--- src/rtl/baggage_drop_ctrl.sv ---
// baggage_drop_ctrl: weight-qualified timed drop controller with multiplexed 7-segment status display
module baggage_drop_ctrl #(
  parameter int W = 16,
  parameter int DIGITS = 4,
  parameter int SETTLE = 8,
  parameter int DROP_CYCLES = 4,
  parameter int SCAN_DIV = 4
) (
  input  logic              clk,
  input  logic              rst,
  input  logic [W-1:0]      t_act,
  input  logic [W-1:0]      t_lim,
  input  logic              drop_en,
  output logic [6:0]        seg,
  output logic [DIGITS-1:0] digit_sel,
  output logic              drop_activated,
  output logic              busy
);
  localparam int CMAX = SETTLE > DROP_CYCLES ? SETTLE : DROP_CYCLES;
  localparam int CW = CMAX > 1 ? $clog2(CMAX) : 1;
  localparam int DW = SCAN_DIV > 1 ? $clog2(SCAN_DIV) : 1;
  localparam int IW = $clog2(DIGITS);
  localparam logic [CW-1:0] SET_LAST = CW'(SETTLE - 1);
  localparam logic [CW-1:0] DROP_LAST = CW'(DROP_CYCLES - 1);
  localparam logic [DW-1:0] DIV_LAST = DW'(SCAN_DIV - 1);
  localparam logic [IW-1:0] IDX_LAST = IW'(DIGITS - 1);
  localparam logic [6:0] G_DASH = 7'b1000000, G_H = 7'b1110110, G_SO = 7'b1011100,
                         G_L = 7'b0111000, G_D = 7'b1011110, G_R = 7'b1010000,
                         G_O = 7'b0111111, G_P = 7'b1110011, G_F = 7'b1110001,
                         G_U = 7'b0111110;
  typedef enum logic [2:0] {S_IDLE, S_SETTLE, S_DROP, S_HOLD, S_REJECT} state_t;
  state_t state, state_n;
  logic [CW-1:0] cnt, cnt_n;
  logic [DW-1:0] div;
  logic [IW-1:0] idx;
  logic [27:0] word;
  logic [6:0] seg_n;
  logic ok, over;
  assign ok = drop_en && t_act != '0 && t_act <= t_lim;
  assign over = drop_en && t_act > t_lim;
  assign drop_activated = state == S_DROP;
  assign busy = state != S_IDLE;
  always_comb begin
    state_n = state;
    cnt_n = cnt;
    case (state)
      S_IDLE: begin
        state_n = over ? S_REJECT : ok ? S_SETTLE : S_IDLE;
        cnt_n = '0;
      end
      S_SETTLE: begin
        state_n = over ? S_REJECT : !ok ? S_IDLE : cnt == SET_LAST ? S_DROP : S_SETTLE;
        cnt_n = (over || !ok || cnt == SET_LAST) ? '0 : cnt + CW'(1);
      end
      S_DROP: begin
        state_n = cnt == DROP_LAST ? S_HOLD : S_DROP;
        cnt_n = cnt == DROP_LAST ? '0 : cnt + CW'(1);
      end
      S_HOLD: state_n = drop_en ? S_HOLD : S_IDLE;
      S_REJECT: state_n = over ? S_REJECT : S_IDLE;
      default: state_n = S_IDLE;
    endcase
  end
  // word is {digit3, digit2, digit1, digit0}; digit 0 is rightmost
  assign word = state == S_IDLE ? {4{G_DASH}} :
                state == S_SETTLE ? {G_H, G_SO, G_L, G_D} :
                state == S_REJECT ? {G_F, G_U, G_L, G_L} : {G_D, G_R, G_O, G_P};
  assign seg_n = int'(idx) < 4 ? word[7*int'(idx[1:0]) +: 7] : '0;
  always_ff @(posedge clk) begin
    if (rst) begin
      state <= S_IDLE;
      cnt <= '0;
      div <= '0;
      idx <= '0;
      seg <= '0;
      digit_sel <= '0;
    end else begin
      state <= state_n;
      cnt <= cnt_n;
      seg <= seg_n;
      digit_sel <= DIGITS'(1) << idx;
      div <= div == DIV_LAST ? '0 : div + DW'(1);
      if (div == DIV_LAST) idx <= idx == IDX_LAST ? '0 : idx + IW'(1);
    end
  end
endmodule

--- config.mk ---
export PLATFORM = asap7
export DESIGN_NAME = baggage_drop_ctrl
export DESIGN_NICKNAME = d
export VERILOG_FILES = /design/src/rtl/baggage_drop_ctrl.sv
export SDC_FILE = /design/constraint.sdc
export NUM_CORES = 1
export LEC_CHECK = 0
export CAP_MARGIN = 25
export CORE_MARGIN = 1
export CORE_UTILIZATION = 60
export CORNER = TC
export CTS_BUF_LIST = BUFx16f_ASAP7_75t_R
export CTS_CLUSTER_SIZE = 16
export DETAILED_ROUTE_END_ITERATION = 6
export DONT_BUFFER_PORTS = 1
export GPL_TIMING_DRIVEN = 0
export PLACE_DENSITY = 0.78
export SETUP_SLACK_MARGIN = 2.0
export SLEW_MARGIN = 20
export SYNTH_ARGS = -nofsm -noshare
export SYNTH_HDL_FRONTEND = slang
export SYNTH_SLANG_ARGS = --single-unit
--- constraint.sdc ---
# times in ps, capacitances in fF
create_clock -name clk -period 320 [get_ports clk]
set_clock_uncertainty 20 [all_clocks]
set_input_delay 64 -clock clk [delete_from_list [all_inputs] [get_ports clk]]
set_output_delay 64 -clock clk [all_outputs]
set_load 3 [all_outputs]
==> key figures, run 1 <==
Synth
  • Synthesized area: about 22 sq um
  • Synth top area cells: DFFHQNx1 28%, INVx1 8.2%, OA211x2 6.4%
  • Seq/Total Area, Yosys: 28.2%
  • Ys async rst share: 0%
  • Synth cell types: 26
  • Syn_nets: approximately 230
  • Area share of the largest cell type after synthesis: between 20% and 30%
  • Syn avg cell area: between 0.1 and 0.15 sq um
  • Yosys warnings: 1
  • Cell accounting for the most synthesized area: DFFHQNx1
  • Most used flip-flop cell after synthesis: DFFHQNx1
  • FF+latch count, synth: 21
  • Gate Count Post-Synth: 190

Detailed routing
  • Post-DRT Antenna Nets: 0
  • 1st-iter DRT viols: 15
  • DRT Pass-1 Iters: 2
  • DR vias/cell: 6.33
  • Final WL: 369 um
  • Vias: roughly 1500
  • Wire per inst: approximately 1.6 um
  • Remaining DRCs: 0

Place
  • DP HPWL: about 320 um
  • Gp weighted congestion: 0.502
  • Cell area after placement: approximately 23 sq um
  • Worst slack, placed: 15.7 ps
  • IO buf count: 0

Floorplanning
  • Core Area: approximately 36 sq um
  • Die width: approximately 8 um
  • Top Ports: 48
  • Die height: about 8 um
  • Initial core utilization: 61.1%
  • Cell row count: 22
  • Die area: 64.3 sq um

STA
  • Worst-margin pin slew: about 48 ps
  • Final Hold Viols: 0
  • Fin. max-slew vios: 0
  • Setup violators final: 0
  • Max Freq: ~3.4 GHz
  • Tcrit/Tclk final: slightly above 90%
  • Worst slew margin: around 85%
  • Setup_tns: 0 ps
  • Final WS setup: between 20 and 25 ps
  • RSZ-0062 raised after global routing: false
  • Fin crit period: 297 ps

Power and ir drop
  • Static leakage: 20.6 nW
  • Total chip power: roughly 0.00022 W
  • Pwr/cell area: roughly 9200 nW/um^2
  • VDD IR max: 4.39 mV

GRT
  • Total GRT Usage: around 7%
  • Maximum number of pins on one net before global-route repair: 13
  • Total grt overflow: 0
  • Number of global-route vias before repair: 1555
  • First-pass GRT wire length: just over 600 um
  • M2 Usage GRT: 13.4%
  • M4 Resource Use GR: under 10%
  • Grt M3 use: 14.3%
  • GRT Max-Usage Layer: M3

Cells and area
  • Final Util: slightly below 70%
  • Final net count: 230
  • Area Growth Syn to Fin: 10.6%
  • # fillers: approximately 210
  • N_diodes: 0
  • Post-route cell area: 24.1 sq um
  • Share of cells above drive strength 1: between 30 and 40%

Critical path
  • Crit Path Category: register to output pin
  • CP required: between 200 and 250 ps
  • Crit path launch type: register
  • CP Max Fanout: 10
  • Worst setup EP type: output pin
  • Crit path DAT: 213 ps

Clock tree
  • CTS tree: done
  • Clock transition at path regs: 10 ps
  • Clock sink count: 21
  • Post-CTS sizing: 0
  • H-Tree Depth: 1
  • Clock buffer depth: 2
  • Setup repair bufs after CTS: 0
  • Clock insertion delay at the later pin of the skew report: about 36 ps
  • Root Driver: BUFx16f
  • TritonCTS buffer count: 3
  • CTS Hold Buffers Added: 0

Hold path
  • Worst min-delay path category: primary input to register

Run
  • Max-cap check violation count: 0

Status
  • Status: complete, no violations
==> metrics by stage <==
stage,hold WS [ps],instances
after floorplan,50.8,190
after global placement,52.1,234
after detailed placement,53.5,234
after CTS,20.8,238
after global routing,21.0,238
final,20.6,238
==> critical path: stages, from the launching register on <==
cell	delay (ps)
DFFHQNx1	48
BUFx2	33
BUFx2	40
AND2x2	27
AND2x2	27
==> sequential cells by signal, summed over array words and instances, names as in the netlist <==
| register | flops |
|---|---|
| state | 3 |
| idx | 2 |
| digit_sel | 4 |
| cnt | 3 |
| seg | 7 |
| div | 2 |
==> final cells by class <==
type	count	area [sq um]	share of cell area, %
plain buffers	8	0.583	2.42
clock buffers	3	0.962	4.00
clock inverters	1	0.0583	0.242
inverters	41	1.79	7.45
multi-input cells	120	13.3	55.1
flip-flops and latches	21	6.12	25.5
well taps	44	1.28	5.33
==> logic make-up (layout without fill, tap and decap cells) <==
| logic type | count (synthesis) | count (layout) | synth area share, % |
|---|---|---|---|
| adder cells (fa/ha/maj) | 4 | 4 | 2.41 |
| AO/OA/AOI/OAI | 42 | 42 | 21.6 |
| AND/OR/NAND/NOR | 57 | 57 | 24.2 |
| flip-flops | 21 | 21 | 28.2 |
| XOR/XNOR | 17 | 17 | 12.7 |
| buffers and inverters | 49 | 53 | 10.9 |
==> layout by cell type, fill, tap and decap left out, types with 8 or more instances in the layout <==
cell type  instances
INVx1             41
AND2x2            10
DFFHQNx1          21
AND3x1             9
BUFx2              8
OR3x1              9
OA211x2           12
XOR2x2             8
AO21x1            11
NOR2x1            10
==> cells in the mapped netlist (all sizes together) (2+ instances only) <==
cell type  instances
AO22               3
BUF                8
OA21               4
DFFHQN            21
OR4                3
AO21              11
OR5                2
XOR2               8
OA211             12
AOI22              4
AND3               9
AND2              10
AND4               2
NAND2              7
MAJ                4
OR2                3
XNOR2              9
OAI21              5
NOR2              10
OR3                9
INV               41
AOI21              2
==> routing by layer <==
layer / up-vias / routed length, um
M1: 627 / -
M2: 758 / 126
M3: 86 / 175
M4: 35 / 32
M5: 0 / 35
M6: 0 / 0
M7: - / 0
==> power breakdown <==
| group | switching [W] | internal, W |
|---|---|---|
| clock | 0.0000293 | 0.0000657 |
| sequential | 0.00000186 | 0.0000829 |
| combinational | 0.0000191 | 0.0000213 |
| total | 0.0000503 | 0.000170 |
==> path summary, 6_finish.rpt <==
check / startpoint / endpoint / slack, ps / cells after the start
max: state[2] / drop_activated / 23 / 4
min: drop_en / state[2] / 21 / 3
max reg2reg: state[1] / seg[6] / 74 / 5
min reg2reg: div[0] / div[0] / 54 / 1
Power figures use the tool's default switching activity.
==> run 2: changes to the inputs <==
--- a/config.mk
+++ b/config.mk
@@ -7,14 +7,14 @@
 export LEC_CHECK = 0
 export CAP_MARGIN = 25
 export CORE_MARGIN = 1
-export CORE_UTILIZATION = 60
+export CORE_UTILIZATION = 62
 export CORNER = TC
 export CTS_BUF_LIST = BUFx16f_ASAP7_75t_R
 export CTS_CLUSTER_SIZE = 16
 export DETAILED_ROUTE_END_ITERATION = 6
 export DONT_BUFFER_PORTS = 1
 export GPL_TIMING_DRIVEN = 0
-export PLACE_DENSITY = 0.78
+export PLACE_DENSITY = 0.8
 export SETUP_SLACK_MARGIN = 2.0
 export SLEW_MARGIN = 20
 export SYNTH_ARGS = -nofsm -noshare
==> run 2 against run 1 <==
Effect of this change: wire length decreased by 0.81%; die area decreased by 2.4%; final area decreased by 0.24%; first-iteration DRC count increased to 3.1 times the previous value; clock power about the same; core utilization increased by 4.3 points; worst setup slack improved by 4.6 ps.
==> key figures, run 2 (synthesis results as in run 1) <==
Status
  • Status: complete, no violations (unchanged)

Cells and area
  • Final Util: 71.9% (was 67.6%)
  • Register area: 6.12 sq um (unchanged)
  • Register with the most flip-flops: seg (unchanged)
  • Area occupied by multi-input gates: 13.3 sq um (unchanged)
  • Most common cell after layout, fill and taps aside: INVx1 (unchanged)
  • Area Growth Syn to Fin: 10.3% (was 10.6%)
  • Top flop regs: seg: 7 flops, digit_sel: 4 flops (unchanged)
  • Final net count: 230 (unchanged)
  • # fillers: 162 (was 207)
  • N_diodes: 0 (unchanged)
  • Most frequent cells in the layout: 41 x INVx1, 21 x DFFHQNx1, 12 x OA211x2 (unchanged)
  • Fin cells: 236 (was 238)
  • Share of cells above drive strength 1: 30.9% (unchanged)
  • Largest register FFs: 7 (unchanged)

Critical path
  • Crit path from: state[2] (unchanged)
  • Reg-to-Reg End: seg[6] (unchanged)
  • CP required: 236 ps (about the same)
  • R2R cell count: 5 (unchanged)
  • Crit Path Category: register to output pin (unchanged)
  • R2R Path Start: state[1] (unchanged)
  • Crit path DAT: 208 ps (was 213 ps)
  • Crit path launch type: register (unchanged)
  • R2r setup slk: 74 ps (about the same)
  • CP Max Fanout: 10 (unchanged)
  • Worst setup EP type: output pin (unchanged)

Hold path
  • Worst Min Path Start: drop_en (unchanged)
  • Worst min-delay path category: primary input to register (unchanged)
  • Hold Path Depth: 3 (unchanged)
  • Hold-critical path endpoint: state[2] (unchanged)

Run
  • Max-cap check violation count: 0 (unchanged)

Clock tree
  • CTS Hold Buffers Added: 0 (unchanged)
  • Setup repair bufs after CTS: 0 (unchanged)
  • TritonCTS buffer count: 3 (unchanged)
  • Clock insertion delay at the later pin of the skew report: 36 ps (about the same)
  • Clock transition at path regs: 10 ps (about the same)
  • Root Driver: BUFx16f (unchanged)
  • Clock buffer depth: 2 (unchanged)
  • Clock sink count: 21 (unchanged)
  • H-Tree Depth: 1 (unchanged)
  • Post-CTS sizing: 0 (unchanged)
  • CTS tree: done (unchanged)

STA
  • RSZ-0062 raised after global routing: false (unchanged)
  • Hold Slack: 22.0 ps (was 20.6 ps)
  • Final Hold Viols: 0 (unchanged)
  • Final WS setup: 27.9 ps (was 23.2 ps)
  • Worst-margin pin slew: 48.6 ps (was 48.4 ps)
  • Tcrit/Tclk final: 91.3% (was 92.7%)
  • Setup violators final: 0 (unchanged)
  • Fin. max-slew vios: 0 (unchanged)
  • Worst slew margin: 84.8% (was 84.9%)
  • Setup_tns: 0 ps (unchanged)
  • Max Freq: 3.42 GHz (was 3.37 GHz)
  • Fin crit period: 292 ps (was 297 ps)

Detailed routing
  • Final WL: 366 um (was 369 um)
  • Wire per inst: 1.55 um (about the same)
  • DR vias/cell: 6.33 (about the same)
  • DRT Pass-1 Iters: 2 (unchanged)
  • Post-DRT Antenna Nets: 0 (unchanged)
  • Vias: 1493 (was 1506)
  • 1st-iter DRT viols: 47 (was 15)
  • Remaining DRCs: 0 (unchanged)

Floorplanning
  • Cell row count: 21 (was 22)
  • Die width: 7.92 um (was 8.02 um)
  • Core Area: 33.4 sq um (was 35.6 sq um)
  • Die height: 7.92 um (was 8.02 um)
  • Top Ports: 48 (unchanged)
  • Initial core utilization: 65.2% (was 61.1%)
  • Die area: 62.8 sq um (was 64.3 sq um)

Power and ir drop
  • VDD IR max: 7.49 mV (was 4.39 mV)
  • Static leakage: 20.6 nW (unchanged)
  • Pwr/cell area: 9170 nW/um^2 (was 9150 nW/um^2)

Place
  • IO buf count: 0 (unchanged)
  • Placed cell count: 232 (was 234)
  • DP HPWL: 303 um (was 316 um)
  • Gp weighted congestion: 0.546 (was 0.502)
  • Worst slack, placed: 16.5 ps (was 15.7 ps)

GRT
  • First-pass GRT wire length: 609 um (unchanged)
  • Number of global-route vias before repair: 1572 (was 1555)
  • Total GRT Usage: 7.64% (was 7.19%)
  • Maximum number of pins on one net before global-route repair: 13 (unchanged)
  • Total grt overflow: 0 (unchanged)
==> run 2: worst max-delay path by stage <==
stage,endpoint,depth (start not counted),slack [ps]
floorplan,cnt[0],7,24
global placement,cnt[0],7,17
detailed placement,cnt[1],7,16
CTS,drop_activated,4,27
global route,drop_activated,4,20
finish,drop_activated,4,28
==> run 2: area by class of cell <==
type	count	share of cell area, %
inverter	41	7.47
clock buffer	3	4.01
clock inverter	1	0.243
buffer	8	2.43
tap	42	5.10
multi-input combinational	120	55.2
sequential	21	25.5
==> run 2: where the power goes <==
part / switching [W] / internal, W
clock: 0.0000291 / 0.0000657
combinational: 0.0000190 / 0.0000213
sequential: 0.00000187 / 0.0000829
==> run 2: routing by layer <==
layer,up-vias,track usage (%),part of all wire (%),routed length (um)
M7,-,0,0,0
M6,0,0,0,0
M5,0,2.36,3.3,12
M4,16,5.51,16,58
M3,123,16.5,49,181
M2,726,12.9,31,113
M1,628,-,-,-
==> run 2: critical path, cell delays in order (launching register included) <==
cell	delay, ps
DFFHQNx1	47
BUFx2	31
BUFx2	39
AND2x2	27
AND2x2	26
==> run 2: per-stage QoR <==
step / instance area, sq um / power (W)
4_1_cts: 24.0 / 0.000221
5_1_grt: 24.0 / 0.000225
3_3_place_gp: 23.0 / 0.000126
6_report: 24.0 / 0.000220
2_1_floorplan: 21.8 / 0.000124
3_5_place_dp: 23.0 / 0.000127
==> run 3: changes to the inputs <==
--- a/config.mk
+++ b/config.mk
@@ -6,16 +6,20 @@
 export NUM_CORES = 1
 export LEC_CHECK = 0
 export CAP_MARGIN = 25
+export CELL_PAD_IN_SITES_DETAIL_PLACEMENT = 0
+export CELL_PAD_IN_SITES_GLOBAL_PLACEMENT = 2
+export CORE_ASPECT_RATIO = 1.4
 export CORE_MARGIN = 1
-export CORE_UTILIZATION = 62
+export CORE_UTILIZATION = 37
 export CORNER = TC
 export CTS_BUF_LIST = BUFx16f_ASAP7_75t_R
 export CTS_CLUSTER_SIZE = 16
 export DETAILED_ROUTE_END_ITERATION = 6
 export DONT_BUFFER_PORTS = 1
 export GPL_TIMING_DRIVEN = 0
-export PLACE_DENSITY = 0.8
+export PLACE_DENSITY_LB_ADDON = 0.1
 export SETUP_SLACK_MARGIN = 2.0
+export SKIP_CTS_REPAIR_TIMING = 1
 export SLEW_MARGIN = 20
 export SYNTH_ARGS = -nofsm -noshare
 export SYNTH_HDL_FRONTEND = slang
==> run 3 against run 2 <==
Effect of this change: fmax is 1.5% lower; via count is 0.47% lower; clock-buffer cell count is 1 higher; combinational power hardly changed; global-route usage is 2.3 points lower; largest power group unchanged; highest routed layer unchanged; wire length is 5.2% higher.
==> key figures, run 3 (synthesis results as in run 1) <==
Clock tree
  • Clock transition at path regs: 11 ps (was 10 ps)
  • Root Driver: BUFx16f (unchanged)
  • H-Tree Depth: 1 (unchanged)
  • Clock sink count: 21 (unchanged)
  • CTS tree: done (unchanged)
  • TritonCTS buffer count: 3 (unchanged)
  • Clock buffer depth: 2 (unchanged)
  • Clock insertion delay at the later pin of the skew report: 37 ps (was 36 ps)

Detailed routing
  • DRT Pass-1 Iters: 2 (unchanged)
  • DR vias/cell: 5.72 (was 6.33)
  • Final WL: 385 um (was 366 um)
  • Vias: 1486 (was 1493)
  • Post-DRT Antenna Nets: 0 (unchanged)
  • 1st-iter DRT viols: 14 (was 47)
  • Wire per inst: 1.48 um (was 1.55 um)
  • Remaining DRCs: 0 (unchanged)

Floorplanning
  • Core Area: 57.3 sq um (was 33.4 sq um)
  • Cell row count: 33 (was 21)
  • Top Ports: 48 (unchanged)
  • Initial core utilization: 38.0% (was 65.2%)
  • Die width: 8.48 um (was 7.92 um)
  • Die height: 11.1 um (was 7.92 um)
  • Die area: 93.9 sq um (was 62.8 sq um)

Power and ir drop
  • Switching Fraction: 21.6% (was 22.7%)
  • VDD IR max: 2.56 mV (was 7.49 mV)
  • Pwr/cell area: 9730 nW/um^2 (was 9170 nW/um^2)
  • Int Power: 0.000190 W (was 0.000170 W)
  • Part of the power in registers: 34.9% (was 38.5%)
  • NetSw: 0.0000526 W (was 0.0000500 W)
  • Clk pwr share: 48.6% (was 43.1%)
  • Static leakage: 21.0 nW (was 20.6 nW)
  • Combinational fraction of design power: 16.5% (was 18.3%)

Critical path
  • Buffers plus inverters on the worst setup path: 2 (unchanged)
  • Crit-path cells: BUFx2 -> BUFx2 -> AND2x2 -> AND2x2 (unchanged)
  • CP delay by family, top: buffers and inverters (unchanged)
  • Crit path DAT: 212 ps (was 208 ps)
  • Crit Path Category: register to output pin (unchanged)
  • Worst setup EP type: output pin (unchanged)
  • CP required: 236 ps (about the same)
  • Crit path launch type: register (unchanged)
  • Slowest cell on crit path: DFFHQNx1 (unchanged)
  • Crit-path max cell delay: 48 ps (was 47 ps)
  • CP Max Fanout: 10 (unchanged)

Run
  • Max-cap check violation count: 0 (unchanged)

STA
  • Worst-margin pin slew: 48.1 ps (was 48.6 ps)
  • Fin crit period: 296 ps (was 292 ps)
  • Worst slew margin: 85.0% (was 84.8%)
  • Final WS setup: 23.5 ps (was 27.9 ps)
  • Hold Slack: 20.1 ps (was 22.0 ps)
  • Setup violators final: 0 (unchanged)
  • Fin. max-slew vios: 0 (unchanged)
  • Final Hold Viols: 0 (unchanged)
  • Max Freq: 3.37 GHz (was 3.42 GHz)
  • Setup_tns: 0 ps (unchanged)
  • RSZ-0062 raised after global routing: false (unchanged)
  • Tcrit/Tclk final: 92.6% (was 91.3%)

GRT
  • Total GRT Usage: 5.35% (was 7.64%)
  • Maximum number of pins on one net before global-route repair: 14 (was 13)
  • Number of global-route vias before repair: 1548 (was 1572)
  • Total grt overflow: 0 (unchanged)
  • First-pass GRT wire length: 626 um (was 609 um)

Cells and area
  • Register with the most flip-flops: seg (unchanged)
  • Top flop regs: seg: 7 flops, digit_sel: 4 flops (unchanged)
  • Post-route cell area: 25.0 sq um (was 24.0 sq um)
  • Share of cells above drive strength 1: 30.9% (unchanged)
  • Final net count: 230 (unchanged)
  • Final Util: 43.6% (was 71.9%)
  • N_diodes: 0 (unchanged)
  • Largest register FFs: 7 (unchanged)
  • Area Growth Syn to Fin: 14.7% (was 10.3%)
  • Most frequent cells in the layout: 41 x INVx1, 21 x DFFHQNx1, 12 x OA211x2 (unchanged)
  • Most common cell after layout, fill and taps aside: INVx1 (unchanged)

Hold path
  • Worst min-delay path category: primary input to register (unchanged)

Status
  • Status: complete, no violations (unchanged)

Place
  • Cell area after placement: 23.7 sq um (was 23.0 sq um)
  • Worst slack, placed: 15.9 ps (was 16.5 ps)
  • DP HPWL: 336 um (was 303 um)
  • IO buf count: 0 (unchanged)
  • Gp weighted congestion: 0.532 (was 0.546)
## run 3: cell types whose count changed in the layout (fill, tap and decap cells not counted), sizes merged
cell	before	now
BUF	11	12
INV	42	41
## run 3: per-stage QoR
step	power [W]	std cells
after floorplan	0.000124	190
after global placement	0.000127	256
after detailed placement	0.000127	256
after CTS	0.000244	260
after global routing	0.000250	260
final	0.000243	260
## run 3: tightest hold or removal path: stages
cell and delay (ps):
INVx1 4, OR3x1 13, NOR2x1 8
## run 3: worst paths after layout
kind / to / from / slack [ps] / cells after the start
max: drop_activated / state[2] / 24 / 4
min reg2reg: div[0] / div[0] / 54 / 1
min: state[2] / drop_en / 20 / 3
max reg2reg: seg[6] / state[1] / 76 / 5
## run 3: final cells by class
| class | instances | area [sq um] |
|---|---|---|
| sequential | 21 | 6.12 |
| buffer | 8 | 0.583 |
| fill | 318 | 32.3 |
| clock buffer | 4 | 1.28 |
| inverter | 41 | 1.79 |
| multi-input combinational | 120 | 13.3 |
| tap | 66 | 1.92 |
## run 3: per-layer routing
| layer | routed length, um | track usage (%) | vias up |
|---|---|---|---|
| M7 | 0 | 0 | - |
| M6 | 0 | 0 | 0 |
| M5 | 25 | 3.03 | 0 |
| M4 | 49 | 3.25 | 18 |
| M3 | 199 | 12.0 | 76 |
| M2 | 110 | 7.70 | 763 |
| M1 | - | - | 629 |
## run 3: power groups by stage
stage | registers [W] | logic (W) | clock network (W)
2_1_floorplan | 0.0000863 | 0.0000377 | 0
3_3_place_gp | 0.0000865 | 0.0000403 | 0
3_5_place_dp | 0.0000865 | 0.0000406 | 0
4_1_cts | 0.0000847 | 0.0000407 | 0.000119
5_1_grt | 0.0000847 | 0.0000425 | 0.000122
6_report | 0.0000846 | 0.0000402 | 0.000118
